File: src/rtl/freq_meter_ctrl.sv
// Gate-time controller and pulse counter.
// Opens a gate of exactly GATE_CYCLES clocks, counts synchronised rising
// edges of sig_in while it is open, then latches the count with a one-cycle
// valid strobe. Single-shot or continuous back-to-back measurement.
module freq_meter_ctrl #(
  parameter int unsigned GATE_CYCLES = 50_000_000,
  parameter int unsigned CNT_WIDTH   = 26,
  parameter int unsigned TIMER_WIDTH = 26
) (
  input  logic                 clk_50MHz,
  input  logic                 clr_n,
  input  logic                 start,
  input  logic                 continuous,
  input  logic                 sig_in,
  output logic                 busy,
  output logic                 gate,
  output logic [CNT_WIDTH-1:0] freq_out,
  output logic                 freq_valid,
  output logic                 overflow
);

  typedef enum logic [1:0] {
    S_IDLE  = 2'd0,
    S_ARM   = 2'd1,
    S_GATE  = 2'd2,
    S_LATCH = 2'd3
  } state_t;

  localparam logic [TIMER_WIDTH-1:0] TIMER_LOAD = TIMER_WIDTH'(GATE_CYCLES - 1);

  state_t                 state_q;
  logic                   sync1_q, sync2_q, prev_q;
  logic                   sig_edge;
  logic [CNT_WIDTH-1:0]   cnt_q;
  logic                   ovf_sticky_q;
  logic [TIMER_WIDTH-1:0] timer_q;
  logic                   busy_q, gate_q, valid_q, ovf_q;
  logic [CNT_WIDTH-1:0]   freq_q;

  // Two-flop synchroniser plus a history flop for rising-edge detection.
  always_ff @(posedge clk_50MHz or negedge clr_n) begin
    if (!clr_n) begin
      sync1_q <= 1'b0;
      sync2_q <= 1'b0;
      prev_q  <= 1'b0;
    end else begin
      sync1_q <= sig_in;
      sync2_q <= sync1_q;
      prev_q  <= sync2_q;
    end
  end

  assign sig_edge = sync2_q & ~prev_q;

  // Measurement FSM; busy/gate are registered from the next state so they
  // are high exactly while the FSM sits in the corresponding states.
  always_ff @(posedge clk_50MHz or negedge clr_n) begin
    if (!clr_n) begin
      state_q      <= S_IDLE;
      cnt_q        <= '0;
      ovf_sticky_q <= 1'b0;
      timer_q      <= '0;
      busy_q       <= 1'b0;
      gate_q       <= 1'b0;
      valid_q      <= 1'b0;
      ovf_q        <= 1'b0;
      freq_q       <= '0;
    end else begin
      valid_q <= 1'b0;
      case (state_q)
        S_IDLE: begin
          if (start || continuous) begin
            state_q <= S_ARM;
            busy_q  <= 1'b1;
          end
        end
        S_ARM: begin
          cnt_q        <= '0;
          ovf_sticky_q <= 1'b0;
          timer_q      <= TIMER_LOAD;
          state_q      <= S_GATE;
          gate_q       <= 1'b1;
        end
        S_GATE: begin
          if (sig_edge) begin
            if (cnt_q == '1) ovf_sticky_q <= 1'b1;
            else             cnt_q        <= cnt_q + 1'b1;
          end
          if (timer_q != '0) begin
            timer_q <= timer_q - 1'b1;
          end else begin
            state_q <= S_LATCH;
            gate_q  <= 1'b0;
          end
        end
        S_LATCH: begin
          freq_q  <= cnt_q;
          ovf_q   <= ovf_sticky_q;
          valid_q <= 1'b1;
          if (continuous) begin
            state_q <= S_ARM;
          end else begin
            state_q <= S_IDLE;
            busy_q  <= 1'b0;
          end
        end
        default: begin
          state_q <= S_IDLE;
          busy_q  <= 1'b0;
          gate_q  <= 1'b0;
        end
      endcase
    end
  end

  assign busy       = busy_q;
  assign gate       = gate_q;
  assign freq_out   = freq_q;
  assign freq_valid = valid_q;
  assign overflow   = ovf_q;

endmodule

File: config.mk
export PLATFORM = ihp-sg13g2
export DESIGN_NAME = freq_meter_ctrl
export DESIGN_NICKNAME = d
export VERILOG_FILES = /design/src/rtl/freq_meter_ctrl.sv
export SDC_FILE = /design/constraint.sdc
export NUM_CORES = 1
export LEC_CHECK = 0
export BUFFER_PORTS_ARGS = -buffer_cell sg13g2_buf_1
export CAP_MARGIN = 20
export CORE_UTILIZATION = 60
export DETAILED_ROUTE_END_ITERATION = 12
export MAX_ROUTING_LAYER = Metal4
export PLACE_DENSITY = 0.93
export SETUP_SLACK_MARGIN = 0.2
export SKIP_CTS_REPAIR_TIMING = 1
export SYNTH_ARGS = -nofsm -noshare
export SYNTH_HDL_FRONTEND = slang
export SYNTH_SLANG_ARGS = --single-unit
File: constraint.sdc
create_clock -name clk_50MHz -period 2 [get_ports clk_50MHz]
set_input_delay 0.1 -clock clk_50MHz [delete_from_list [all_inputs] [get_ports clk_50MHz]]
set_output_delay 0.1 -clock clk_50MHz [all_outputs]
set_load 0.03 [all_outputs]
File: ihp-sg13g2_excerpts/config.mk
# Excerpt of ihp-sg13g2/config.mk
# The design's config.mk overrides what is set with ?=.
export DONT_USE_CELLS += \
sg13g2_lgcp_1 \
sg13g2_sighold \
sg13g2_slgcp_1 \
sg13g2_dfrbp_2
export IO_PLACER_V ?= Metal2
export IO_PLACER_H ?= Metal3
export MIN_ROUTING_LAYER    ?= Metal2
export MAX_ROUTING_LAYER    ?= Metal5
File: ihp-sg13g2_excerpts/tech.lef
# Excerpt of ihp-sg13g2/lef/sg13g2_tech.lef
LAYER Metal2
  TYPE ROUTING ;
  DIRECTION VERTICAL ;
  PITCH 0.48 ;
  WIDTH 0.20 ;
END Metal2
LAYER Metal3
  TYPE ROUTING ;
  DIRECTION HORIZONTAL ;
  PITCH 0.42 ;
  WIDTH 0.20 ;
END Metal3
LAYER Metal4
  TYPE ROUTING ;
  DIRECTION VERTICAL ;
  PITCH 0.48 ;
  WIDTH 0.20 ;
END Metal4
LAYER Metal5
  TYPE ROUTING ;
  DIRECTION HORIZONTAL ;
  PITCH 0.42 ;
  WIDTH 0.20 ;
END Metal5
# Excerpt of ihp-sg13g2/lef/sg13g2_stdcell.lef
SITE CoreSite
  CLASS CORE ;
  SIZE 0.48 BY 3.78 ;
END CoreSite
File: ihp-sg13g2_excerpts/setRC.tcl
# Excerpt of ihp-sg13g2/setRC.tcl
# kohm/um and pF/um, for estimates until the routed wires are extracted.
set_layer_rc -layer Metal2 -resistance 2.53519E-03 -capacitance 1.69121E-04
set_layer_rc -layer Metal3 -resistance 1.54329E-03 -capacitance 1.82832E-04
set_layer_rc -layer Metal4 -resistance 6.31424E-04 -capacitance 1.66454E-04
set_layer_rc -layer Metal5 -resistance 6.84051E-04 -capacitance 8.57431E-05
set_wire_rc -signal -resistance 2.07259E-03 -capacitance 1.73072E-04
set_wire_rc -clock -resistance 2.48603E-03 -capacitance 1.44812E-04
File: ihp-sg13g2_excerpts/cells.lib
/* Parts of the Liberty data used for synthesis and timing (excerpt, values as in the source). It
   holds, for a selection of cell families, the type with the most instances after synthesis of the
   first run. It also covers part of the worst setup path after layout of the first run. Some of
   that path's arcs have their delay table, with only the index points near the path's slews and
   loads. Of an arc's conditions, only those that set its delay on the path are kept. Further tables
   are examples, with their first few index points only. Everything else is left out. */
/* ihp-sg13g2/lib/sg13g2_stdcell_typ_1p20V_25C.lib */
library (sg13g2_stdcell_typ_1p20V_25C) {
  delay_model : table_lookup;
  capacitive_load_unit (1,pf);
  leakage_power_unit : "1pW";
  time_unit : "1ns";
  voltage_unit : "1V";
  nom_temperature : 25;
  nom_voltage : 1.2;
  operating_conditions (sg13g2_stdcell_typ_1p20V_25C) {
    process : 1;
    temperature : 25;
    voltage : 1.2;
  }
  lu_table_template (TIMING_DELAY_7x7ds1) {
    variable_1 : input_net_transition;
    variable_2 : total_output_net_capacitance;
  }
  power_lut_template (passive_POWER_7x1ds1) {
    variable_1 : input_transition_time;
  }
  cell (sg13g2_a21oi_1) {
    area : 9.072;
    pin (Y) {
      direction : "output";
      function : "!((A1*A2)+B1)";
      max_capacitance : 0.3;
      timing () {
        related_pin : "A2";
        timing_sense : negative_unate;
        timing_type : combinational;
        cell_fall (TIMING_DELAY_7x7ds1) {
          index_1 ("0.174, 0.3294");
          index_2 ("0.0234, 0.039");
          values ( \
            "0.207923, 0.275062", \
            "0.261257, 0.336195" \
          );
        }
      }
    }
    pin (A1) {
      direction : "input";
      capacitance : 0.00301392;
    }
    pin (A2) {
      direction : "input";
      capacitance : 0.00304949;
    }
    pin (B1) {
      direction : "input";
      capacitance : 0.00287829;
    }
  }
  cell (sg13g2_buf_1) {
    area : 7.2576;
    pin (X) {
      direction : "output";
      function : "A";
      max_capacitance : 0.3;
      timing () {
        related_pin : "A";
        timing_sense : positive_unate;
        timing_type : combinational;
        cell_fall (TIMING_DELAY_7x7ds1) {
          index_1 ("0.0966, 0.174, 0.3294");
          index_2 ("0.0234, 0.039, 0.0648");
          values ( \
            "0.142136, 0.177085, 0.234525", \
            "0.163464, 0.198522, 0.256115", \
            "0.194589, 0.229552, 0.287209" \
          );
        }
      }
    }
    pin (A) {
      direction : "input";
      capacitance : 0.00226339;
    }
  }
  cell (sg13g2_dfrbpq_1) {
    area : 48.9888;
    cell_leakage_power : 510.516;
    pin (Q) {
      direction : "output";
      function : "IQ";
      max_capacitance : 0.3;
      timing () {
        related_pin : "CLK";
        timing_sense : non_unate;
        timing_type : rising_edge;
        cell_rise (TIMING_DELAY_7x7ds1) {
          index_1 ("0.0186, 0.0966, 0.174");
          index_2 ("0.001, 0.0234, 0.039");
          values ( \
            "0.156312, 0.221556, 0.264872", \
            "0.193883, 0.259702, 0.303134", \
            "0.219552, 0.28525, 0.328671" \
          );
        }
      }
    }
    pin (CLK) {
      direction : "input";
      capacitance : 0.00276968;
      internal_power () {
        rise_power (passive_POWER_7x1ds1) {
          index_1 ("0.0186, 0.0966");
          values ( \
            "0.0110468, 0.0106605" \
          );
        }
      }
    }
    pin (D) {
      direction : "input";
      capacitance : 0.00141962;
    }
    pin (RESET_B) {
      direction : "input";
      capacitance : 0.00508666;
    }
    ff (IQ,IQN) {
      clear : "RESET_B'";
      clocked_on : "CLK";
      next_state : "D";
    }
  }
  cell (sg13g2_mux2_1) {
    area : 18.144;
    pin (X) {
      direction : "output";
      function : "(!S*A0)+(S*A1)";
      max_capacitance : 0.3;
      timing () {
        related_pin : "S";
        timing_sense : negative_unate;
        timing_type : combinational;
        when : "(A0 * !A1)";
        cell_fall (TIMING_DELAY_7x7ds1) {
          index_1 ("0.0966, 0.174");
          index_2 ("0.001, 0.0234, 0.039");
          values ( \
            "0.171992, 0.237997, 0.274246", \
            "0.193266, 0.259153, 0.295551" \
          );
        }
      }
    }
    pin (A0) {
      direction : "input";
      capacitance : 0.00278055;
    }
    pin (A1) {
      direction : "input";
      capacitance : 0.00288461;
    }
    pin (S) {
      direction : "input";
      capacitance : 0.00505031;
    }
  }
  cell (sg13g2_nand2_1) {
    area : 7.2576;
    cell_leakage_power : 81.2456;
    pin (Y) {
      direction : "output";
      function : "!(A*B)";
      max_capacitance : 0.3;
    }
    pin (A) {
      direction : "input";
      capacitance : 0.00288593;
    }
    pin (B) {
      direction : "input";
      capacitance : 0.00297812;
    }
  }
  cell (sg13g2_nand4_1) {
    area : 10.8864;
    pin (Y) {
      direction : "output";
      function : "!(A*B*C*D)";
      max_capacitance : 0.3;
      timing () {
        related_pin : "A";
        timing_sense : negative_unate;
        timing_type : combinational;
        cell_fall (TIMING_DELAY_7x7ds1) {
          index_1 ("0.0186, 0.0966, 0.174");
          index_2 ("0.001, 0.0234");
          values ( \
            "0.0571422, 0.23621", \
            "0.0832838, 0.269501", \
            "0.101703, 0.302745" \
          );
        }
      }
    }
    pin (A) {
      direction : "input";
      capacitance : 0.00287103;
    }
    pin (B) {
      direction : "input";
      capacitance : 0.00301034;
    }
    pin (C) {
      direction : "input";
      capacitance : 0.00302907;
    }
    pin (D) {
      direction : "input";
      capacitance : 0.00299934;
    }
  }
  cell (sg13g2_nor4_2) {
    area : 21.7728;
    pin (Y) {
      direction : "output";
      function : "!(A+B+C+D)";
      max_capacitance : 0.6;
      timing () {
        related_pin : "C";
        timing_sense : negative_unate;
        timing_type : combinational;
        cell_rise (TIMING_DELAY_7x7ds1) {
          index_1 ("0.0966, 0.174, 0.3294");
          index_2 ("0.001, 0.0468, 0.078");
          values ( \
            "0.115165, 0.392629, 0.577629", \
            "0.13108, 0.416917, 0.602156", \
            "0.153907, 0.466131, 0.653109" \
          );
        }
      }
    }
    pin (A) {
      direction : "input";
      capacitance : 0.00575888;
    }
    pin (B) {
      direction : "input";
      capacitance : 0.00571716;
    }
    pin (C) {
      direction : "input";
      capacitance : 0.00567206;
    }
    pin (D) {
      direction : "input";
      capacitance : 0.00553397;
    }
  }
  cell (sg13g2_o21ai_1) {
    area : 9.072;
    cell_leakage_power : 126.64;
    pin (Y) {
      direction : "output";
      function : "!((A1+A2)*B1)";
      max_capacitance : 0.3;
      timing () {
        related_pin : "B1";
        timing_sense : negative_unate;
        timing_type : combinational;
        when : "(!A1 * A2)";
        cell_rise (TIMING_DELAY_7x7ds1) {
          index_1 ("0.0966, 0.174");
          index_2 ("0.001, 0.0234");
          values ( \
            "0.049992, 0.147256", \
            "0.0625123, 0.18345" \
          );
        }
      }
    }
    pin (A1) {
      direction : "input";
      capacitance : 0.00337155;
    }
    pin (A2) {
      direction : "input";
      capacitance : 0.0033406;
    }
    pin (B1) {
      direction : "input";
      capacitance : 0.00320963;
    }
  }
}
# Use of the excerpt's cells after synthesis of the first run
[synth_cell_usage]
columns = ["cell", "count", "area_um2"]
rows = [
  ["dfrbpq_1", 88, 4311.0],
  ["o21ai_1", 52, 471.7],
  ["nand2_1", 44, 319.3],
  ["mux2_1", 29, 526.2],
  ["buf_1", 21, 152.4],
  ["nand4_1", 14, 152.4],
  ["a21oi_1", 14, 127.0],
  ["nor4_2", 4, 87.1],
  ["types not in the excerpt (21)", 201, 1868.6],
  ["total", 467, 8015.8],
]

# Slew, load and delay along the final worst setup path of the first run
# With extracted wires. A load is pins plus wire; the timer also models wire resistance, so a delay can differ from the table's value at that load.
[layout_launch]
path_type = "register -> register"
launch_clock_arrival_ns = 0.3369
[layout_arcs]
columns = ["cell", "arc", "edges", "wire_delay_in_ns", "input_transition_ns", "fanout", "load_cap_pF", "cell_delay_ns"]
rows = [
  ["dfrbpq_1", "CLK->Q", "rise->rise", 0.0000, 0.0337, 6, 0.0261, 0.2362],
  ["nand4_1", "A->Y", "rise->fall", 0.0003, 0.1118, 4, 0.0231, 0.2730],
  ["nor4_2", "C->Y", "fall->rise", 0.0005, 0.2789, 6, 0.0232, 0.2937],
  ["a21oi_1", "A2->Y", "rise->fall", 0.0001, 0.2726, 5, 0.0237, 0.2429],
  ["buf_1", "A->X", "fall->fall", 0.0003, 0.1759, 7, 0.0304, 0.1793],
  ["o21ai_1", "B1->Y", "fall->rise", 0.0007, 0.1012, 1, 0.0068, 0.0761],
  ["mux2_1", "S->X", "rise->fall", 0.0001, 0.1069, 1, 0.0017, 0.1770],
]
[layout_capture]
arrival_time_ns = 1.8169
t_required_ns = 2.2252
path_slack_ns = 0.4083

==> results.ini, run 1 <==
[timing]
setup_slack_ns = 0.408
fmax_ghz = 0.628
maxSlewViolCount = 0
setup_viol = 0
fin_crit_ns = 1.59
fanout_violations = 1
finalSetupTns_ns = 0
worstMarginPinSlew_ns = 0.356
hold_violations = 0
post-route-period-util = 0.796
skew_ns = 0.0114
slew-limit-headroom = 0.858
hold_ws_ns = 0.0402
rsz0062_at_grt = false

[clock_network]
clockBufferDepth = 2
cts_tree = built
clkTransAtPathRegs_ns = 0.03
cts.sinks = 88
clk_latency_ns = 0.34
root_buffer = buf_4
htree_num_levels = 4
cts_buffers = 17

[routing]
drc = 0
routed_wl_mm = 13.7
wl_metal3_mm = 5.38
wl_metal2_mm = 7.59
drtIter0Drc = 295
wl_metal4_um = 784
first_pass_iters = 4
num_vias = 3639
wl_per_cell_um = 25.5
viasPerCell = 6.75
ant_nets = 0

[floorplan]
die_y_um = 151
initial_utilization = 0.614
taps = 0
core_region_area_mm2 = 0.0131
boundaryPins = 35
num_rows = 30
die_w_um = 151
die_area_mm2 = 0.0227

[critical_path]
worst-path-stages = 6
crit_path_max_fanout = 7
cp-start-kind = flip-flop
arrival_ns = 1.82
slowest_stage = nor4_2
cp.required_ns = 2.23
critical_path_class = reg -> reg
critical-path-top-delay-family = simple AND/OR/NAND/NOR gates
rr_worst_depth = 6
cp_num_buf_inv = 1
critical_path.cell_chain = nand4_1, nor4_2, a21oi_1, buf_1, o21ai_1, mux2_1
slowest_delay_ns = 0.29
end_kind = flip-flop

[final_layout]
synthToLayoutAreaGrowth_pct = 9.28
regArea_mm2 = 0.00431
nets = 538
fillCellCount = 612
multi_input_comb_area_mm2 = 0.00326
drive_gt1_frac = 0.0501
antenna-diode-count = 0

[logic_synthesis]
syn_nets = 472
synth_flop_cell = dfrbpq_1
ys_ff_latch = 88
synth_top_area_frac = 0.538
syn_area_per_cell_um2 = 17.2
seq_area_frac_synth = 0.538
yosys.cell_types.count = 29
synthTopCellsByCount = 88 x dfrbpq_1, 52 x o21ai_1, 44 x nand2_1, 39 x nor2_1, 32 x inv_1
yosysTopAreaCell = dfrbpq_1
syn_area_mm2 = 0.00802
syn_inst = 467
synth-warning-count = 1
synth_area_leaders = dfrbpq_1 54%, mux2_1 6.6%, o21ai_1 5.9%, nand2_1 4.0%, nor2_1 3.5%
yosysMostFrequentCell = dfrbpq_1

[power]
powerDensity_mw_per_mm2 = 500
ir_drop_uv = 3520
p_leak_nw = 318

[global_route]
grt_max_degree = 17
grt_use_total = 0.121
antenna_found_initial = 0
grt_pass1_vias = 3550
grt_pass1_wl_mm = 22.6
grt-ovfl-total = 0

[status]
status = finished, violations left
violations = max-fanout violations

[hold_path]
worstHoldPathType = in -> async

[job]
maxCapViolations = 0

[placed_design]
gp_congestion = 0.544
place_worst_setup_slack_ns = 0.430
hpwl_mm = 10.5
io_buffers = 34

stage by stage:
stage          area (um^2)   util  instances  total power [W]
6_report              8760  0.671        539          0.00438
5_1_grt               8760  0.671        539          0.00456
4_1_cts               8730  0.668        537          0.00440
3_5_place_dp          8290  0.635        512          0.00334
3_3_place_gp          8290  0.635        512          0.00330
2_1_floorplan         8020      -        467          0.00311
final timing paths:
check	endpoint	slack (ns)	startpoint
max in group asynchronous	freq_out[19]	1.31	clr_n
hold reg to reg	sync2_q	0.20	sync1_q
min in group clk_50MHz	busy	0.07	start
setup reg to reg	cnt_q[1]	0.41	cnt_q[3]
setup / recovery	cnt_q[1]	0.41	cnt_q[3]
hold / removal	timer_q[24]	0.04	clr_n
power breakdown:
| group | total (W) | internal (W) | switching, W |
|---|---|---|---|
| combinational | 0.000733 | 0.000232 | 0.000501 |
| sequential | 0.00259 | 0.00252 | 0.0000705 |
| clock | 0.00106 | 0.000615 | 0.000443 |
| total | 0.00438 | 0.00337 | 0.00101 |
cells by family after synthesis:
family          after synthesis  share of synthesized area
mux                          29                     0.0656
flops                        88                      0.538
compound gates               80                     0.0962
simple gates                208                      0.244
buf+inv                      62                     0.0559
metal layers:
layer   part of all wire  global-route usage  vias to the layer above
Metal5                 0                   -                        -
Metal4             0.057             0.00122                        0
Metal3              0.39               0.119                      152
Metal2              0.55               0.242                     1658
Metal1                 -                   -                     1829
worst register-to-register path, stage by stage, from the launching register on:
cell	delay [ns]
dfrbpq_1	0.24
nand4_1	0.27
nor4_2	0.29
a21oi_1	0.24
buf_1	0.18
o21ai_1	0.08
mux2_1	0.18
final cells by class:
cell class	instances	area share
Multi-Input combinational cell	317	0.372
Sequential cell	88	0.492
Inverter	32	0.0199
Timing Repair Buffer	77	0.0665
Clock buffer	17	0.0447
Clock inverter	8	0.00497
flip-flops by register name, summed over array words and instances (netlist names):
name          flops
timer_q          26
ovf_sticky_q      1
overflow          1
prev_q            1
state_q           2
cnt_q            26
sync2_q           1
sync1_q           1
gate              1
freq_out         26
freq_valid        1
busy              1
placed cells by master (no fill, tap or decap):
master,n
and3_1,3
buf_2,3
a22oi_1,6
a21oi_1,14
nor2b_1,8
and4_1,4
a221oi_1,3
nor2_1,39
dlygate4sd3_1,2
nor3_2,3
buf_4,1
dfrbpq_1,88
nor3_1,18
or4_1,6
nor4_1,3
mux2_1,29
nand3_1,24
nand2b_1,10
nand2_1,44
nand3b_1,6
nor4_2,4
a21o_1,5
and2_1,5
or3_1,9
or2_1,8
o21ai_1,52
buf_1,72
nand4_1,14
inv_1,40
buf_8,16
No activity file was read; power rests on OpenSTA's default activity.
==> run 2, diff against run 1 <==
--- a/config.mk
+++ b/config.mk
@@ -7,10 +7,10 @@
 export LEC_CHECK = 0
 export BUFFER_PORTS_ARGS = -buffer_cell sg13g2_buf_1
 export CAP_MARGIN = 20
-export CORE_UTILIZATION = 60
+export CORE_UTILIZATION = 59
 export DETAILED_ROUTE_END_ITERATION = 12
 export MAX_ROUTING_LAYER = Metal4
-export PLACE_DENSITY = 0.93
+export PLACE_DENSITY = 0.92
 export SETUP_SLACK_MARGIN = 0.2
 export SKIP_CTS_REPAIR_TIMING = 1
 export SYNTH_ARGS = -nofsm -noshare
==> constraint.sdc (replaced) <==
create_clock -name clk_50MHz -period 1.5 [get_ports clk_50MHz]
set_input_delay 0.075 -clock clk_50MHz [delete_from_list [all_inputs] [get_ports clk_50MHz]]
set_output_delay 0.075 -clock clk_50MHz [all_outputs]
set_load 0.03 [all_outputs]
==> run 2 against run 1 <==
  * Design area rose by 5.1%
  * Critical endpoint is now cnt_q[24]
  * Power rose by 35%
  * Worst setup slack worse by 0.24 ns
  * Global-route usage down 0.46 points
  * Count of clock-buffer cells in the layout unchanged
  * Sequential power is 33% higher
  * Die area increased by 1.3%
  * Non-clock buffer count up 33
  * Clock skew decreased by 0.0059 ns
  * The run still ends with max-fanout violations unresolved
  * Core utilization grew 2.8 points
  * Largest power group unchanged
  * Critical path depth is 2 higher
  * First-iteration DRC count is 14% higher
==> results.ini, run 2 (synthesis gave the netlist of run 1 again) <==
[routing]
wl_metal3_mm = 5.74
wl_per_cell_um = 25.7
ant_nets = 0
num_vias = 3893
first_pass_iters = 5
wl_metal2_mm = 7.95
routed_wl_mm = 14.7
drc = 0
drtIter0Drc = 336
wl_metal4_mm = 1.01
viasPerCell = 6.81

[placed_design]
io_buffers = 34
gp_congestion = 0.569
place_worst_setup_slack_ns = 0.109
hpwl_mm = 10.3
dpl_cell_area_mm2 = 0.00838

[timing]
setup_viol = 0
hold_violations = 0
finalSetupTns_ns = 0
skew_ns = 0.00549
slew-limit-headroom = 0.875
fanout_violations = 1
fin_crit_ns = 1.33
post-route-period-util = 0.888
fmax_ghz = 0.751
hold_ws_ns = 0.0133
setup_slack_ns = 0.168
rsz0062_at_grt = true
maxSlewViolCount = 0
worstMarginPinSlew_ns = 0.315

[floorplan]
boundaryPins = 35
die_area_mm2 = 0.0230
initial_utilization = 0.609
core_region_area_mm2 = 0.0132
die_y_um = 152
taps = 0
num_rows = 30
die_w_um = 152

[global_route]
grt_pass1_wl_mm = 22.4
grt_use_metal4 = 0.00138
grt_busiest_layer = Metal2
metal3_usage = 0.118
grt-ovfl-total = 0
antenna_found_initial = 0
grt_pass1_vias = 3524
grt_use_total = 0.116
grt_max_degree = 17
grt_use_metal2 = 0.228

[status]
violations = max-fanout violations
status = finished, violations left

[power]
powerDensity_mw_per_mm2 = 641
ir_drop_uv = 19800
p_leak_nw = 312

[final_layout]
layout_common_cells = 86 x buf_1, 80 x dfrbpq_1, 52 x o21ai_1, 44 x nand2_1, 40 x inv_1
layout_commonest_cell = buf_1
final_area_mm2 = 0.00920
fillCellCount = 556
drive_gt1_frac = 0.121
antenna-diode-count = 0
regArea_mm2 = 0.00433
synthToLayoutAreaGrowth_pct = 14.8
multi_input_comb_area_mm2 = 0.00335
nets = 571

[critical_path]
critical_path_class = reg -> reg
end_kind = flip-flop
cp-start-kind = flip-flop
crit_path_max_fanout = 4
cp.required_ns = 1.72
arrival_ns = 1.55

[hold_path]
worstHoldPathType = in -> reg

[clock_network]
clk_latency_ns = 0.34
htree_num_levels = 4
cts_buffers = 17
cts_tree = built
clkTransAtPathRegs_ns = 0.04
clockBufferDepth = 2
root_buffer = buf_4
cts.sinks = 88

[job]
maxCapViolations = 0

run 2: cell types whose count changed in the layout (fill, tap and decap cells not counted), sizes merged:
| cell | before | now |
|---|---|---|
| buf | 92 | 126 |
| dlygate4sd3 | 2 | 1 |
run 2: worst paths after layout:
| path | end | from | cells past startpoint | slack, ns |
|---|---|---|---|---|
| min in group asynchronous | timer_q[15] | clr_n | 2 | 0.13 |
| max in group asynchronous | cnt_q[13] | clr_n | 3 | 1.00 |
| worst min-delay path | busy | continuous | 3 | 0.01 |
| worst max register to register | cnt_q[24] | cnt_q[5] | 8 | 0.17 |
| worst min register to register | sync2_q | sync1_q | 0 | 0.20 |
| worst max-delay path | cnt_q[24] | cnt_q[5] | 8 | 0.17 |
run 2: layer usage:
metal,vias up,share of wire
Metal3,203,0.39
Metal2,1798,0.54
Metal5,-,0
Metal1,1892,-
Metal4,0,0.069
run 2: through the flow:
step / util / std cells / power, W
CTS: 0.669 / 549 / 0.00587
global route: 0.699 / 572 / 0.00613
global placement: 0.636 / 524 / 0.00442
finish: 0.699 / 572 / 0.00590
floorplan: - / 467 / 0.00415
detailed placement: 0.636 / 524 / 0.00447
run 2: layout make-up:
type	count	area share
Clock inverter	8	0.00473
Clock buffer	17	0.0426
Multi-Input combinational cell	317	0.364
Sequential cell	88	0.470
Timing Repair Buffer	110	0.0999
Inverter	32	0.0189
run 2: worst max-delay path, cell delays in order, from the launching register on:
cell	delay, ns
dfrbpq_2	0.20
nand4_1	0.12
buf_2	0.13
nor4_2	0.13
buf_2	0.13
nand3_1	0.11
buf_4	0.11
nor3_2	0.09
mux2_1	0.19
run 2: power breakdown:
| group | switching (W) | total, W | internal [W] |
|---|---|---|---|
| Combinational | 0.000688 | 0.00104 | 0.000353 |
| Sequential | 0.0000886 | 0.00345 | 0.00336 |
| Clock | 0.000585 | 0.00140 | 0.000820 |
==> run 3, diff against run 2 <==
--- a/config.mk
+++ b/config.mk
@@ -7,7 +7,9 @@
 export LEC_CHECK = 0
 export BUFFER_PORTS_ARGS = -buffer_cell sg13g2_buf_1
 export CAP_MARGIN = 20
-export CORE_UTILIZATION = 59
+export CELL_PAD_IN_SITES_DETAIL_PLACEMENT = 0
+export CELL_PAD_IN_SITES_GLOBAL_PLACEMENT = 1
+export CORE_UTILIZATION = 48
 export DETAILED_ROUTE_END_ITERATION = 12
 export MAX_ROUTING_LAYER = Metal4
 export PLACE_DENSITY = 0.92
==> run 3 against run 2 <==
  * The flow still finishes with violations (max-fanout violations)
  * Core utilization is 12 points lower
  * Worst setup slack gained 0.016 ns
  * Clock skew is essentially flat
  * Register-to-register slack gained 0.02 ns
  * Maximum frequency up 1.2%
  * Hold slack better by 0.0093 ns
  * Critical path depth fell by 1
  * Power up 0.73%
  * Count of clock-buffer cells in the layout unchanged
  * Routed wire length is 6.2% lower
  * Clock power barely moved
  * Largest cell class unchanged
==> results.ini, run 3 (synthesis gave the netlist of run 1 again) <==
[status]
status = finished, violations left
violations = max-fanout violations

[routing]
drtIter0Drc = 269
routed_wl_mm = 13.8
first_pass_iters = 4
num_vias = 3674
wl_per_cell_um = 23.6
wl_metal3_mm = 5.88
viasPerCell = 6.28
ant_nets = 0
drc = 0
wl_metal2_mm = 7.56
wl_metal4_um = 343

[power]
p_leak_nw = 469
swShare = 0.231
pwr-share-comb = 0.181
powerDensity_mw_per_mm2 = 640
ir_drop_uv = 5250
finalPower_w = 0.00594
netSwitchingPower_w = 0.00137
p_seq_frac = 0.580
clkPwrFrac = 0.239
p_int_w = 0.00457

[timing]
worstMarginPinSlew_ns = 0.242
finalSetupTns_ns = 0
maxSlewViolCount = 0
fin_crit_ns = 1.32
fanout_violations = 1
skew_ns = 0.00540
fmax_ghz = 0.760
setup_viol = 0
post-route-period-util = 0.877
hold_violations = 0
rsz0062_at_grt = true
slew-limit-headroom = 0.904

[critical_path]
critical-path-top-delay-family = simple AND/OR/NAND/NOR gates
crit-reg2reg-launch = cnt_q[9]
r2r_setup_slack_ns = 0.18
cp.required_ns = 1.72
arrival_ns = 1.54
end_kind = flip-flop
critical_path.cell_chain = nand4_1, nor4_2, buf_2, nand3_1, buf_1, mux2_1, nand2b_1
critical_path_class = reg -> reg
cp_num_buf_inv = 2
cp-start-kind = flip-flop
worstReg2RegEnd = cnt_q[20]
rr_worst_depth = 7
slowest_stage = dfrbpq_2
crit_path_max_fanout = 4
slowest_delay_ns = 0.20

[final_layout]
synthToLayoutAreaGrowth_pct = 15.7
layout_common_cells = 101 x buf_1, 69 x dfrbpq_1, 52 x o21ai_1, 44 x nand2_1, 40 x inv_1
drive_gt1_frac = 0.132
nets = 584
antenna-diode-count = 0
layout_commonest_cell = buf_1

[job]
maxCapViolations = 0

[clock_network]
cts_tree = built
clkTransAtPathRegs_ns = 0.04
htree_num_levels = 4
cts.sinks = 88
cts_buffers = 17
clockBufferDepth = 2
clk_latency_ns = 0.34
root_buffer = buf_4

[global_route]
grt_max_degree = 17
grt-ovfl-total = 0
antenna_found_initial = 0
grt_pass1_wl_mm = 22.0
grt_pass1_vias = 3683
grt_use_total = 0.0975

[hold_path]
worstHoldPathType = in -> reg
min_from = continuous
holdPathStages = 4
min_to = state_q[0]

[placed_design]
gp_congestion = 0.543
hpwl_mm = 10.0
io_buffers = 34

[floorplan]
num_rows = 33
die_area_mm2 = 0.0270
die_y_um = 164
taps = 0
boundaryPins = 35
core_region_area_mm2 = 0.0160
die_w_um = 164
initial_utilization = 0.500

[run 3: cell types whose count changed in the layout (fill, tap and decap cells not counted), sizes merged]
cell,delta
buf,+12
dlygate4sd3,+1
[run 3: metrics by stage]
step | hold WS (ns) | utilization | std cells | worst slack, ns | cell area [um^2]
6_report | 0.0226 | 0.578 | 585 | 0.184 | 9280
5_1_grt | 0.0109 | 0.578 | 585 | 0.117 | 9280
4_1_cts | -0.200 | 0.552 | 554 | 0.0976 | 8860
3_5_place_dp | 0.159 | 0.525 | 529 | 0.112 | 8430
3_3_place_gp | 0.160 | 0.525 | 529 | 0.161 | 8430
2_1_floorplan | 0.107 | - | 467 | 0.190 | 8020
[run 3: worst reg2reg max path: stages (launching register included)]
cell	delay [ns]
dfrbpq_2	0.20
nand4_1	0.18
nor4_2	0.18
buf_2	0.14
nand3_1	0.18
buf_1	0.12
mux2_1	0.12
nand2b_1	0.07
[run 3: power by group through the flow]
| stage | Sequential [W] | Clock (W) | Combinational, W |
|---|---|---|---|
| floorplan | 0.00352 | 0 | 0.000626 |
| global placement | 0.00346 | 0 | 0.00101 |
| detailed placement | 0.00347 | 0 | 0.00103 |
| CTS | 0.00344 | 0.00145 | 0.00104 |
| global route | 0.00346 | 0.00154 | 0.00119 |
| finish | 0.00345 | 0.00142 | 0.00107 |
[run 3: final cells by class]
type                    count  area, um^2
clock buffers              17         392
clock inverters             8        43.5
fillers                   867        6770
inverters                  32         174
multi-input cells         317        3340
flip-flops and latches     88        4350
repair buffers            123         983
[run 3: worst max-delay path by stage]
stage,from,endpoint,slack (ns),cells after the start
2_1_floorplan,cnt_q[3],cnt_q[24],0.19,6
4_1_cts,cnt_q[12],cnt_q[2],0.1,7
3_3_place_gp,cnt_q[3],cnt_q[13],0.16,6
5_1_grt,cnt_q[7],cnt_q[20],0.12,7
6_report,cnt_q[9],cnt_q[20],0.18,7
3_5_place_dp,cnt_q[12],cnt_q[2],0.11,7
[run 3: routing by layer]
metal / up-vias / track usage / share of wire
Metal3: 70 / 0.109 / 0.43
Metal2: 1681 / 0.180 / 0.55
Metal4: 0 / 0.000340 / 0.025
Metal1: 1923 / - / -
Metal5: - / - / 0
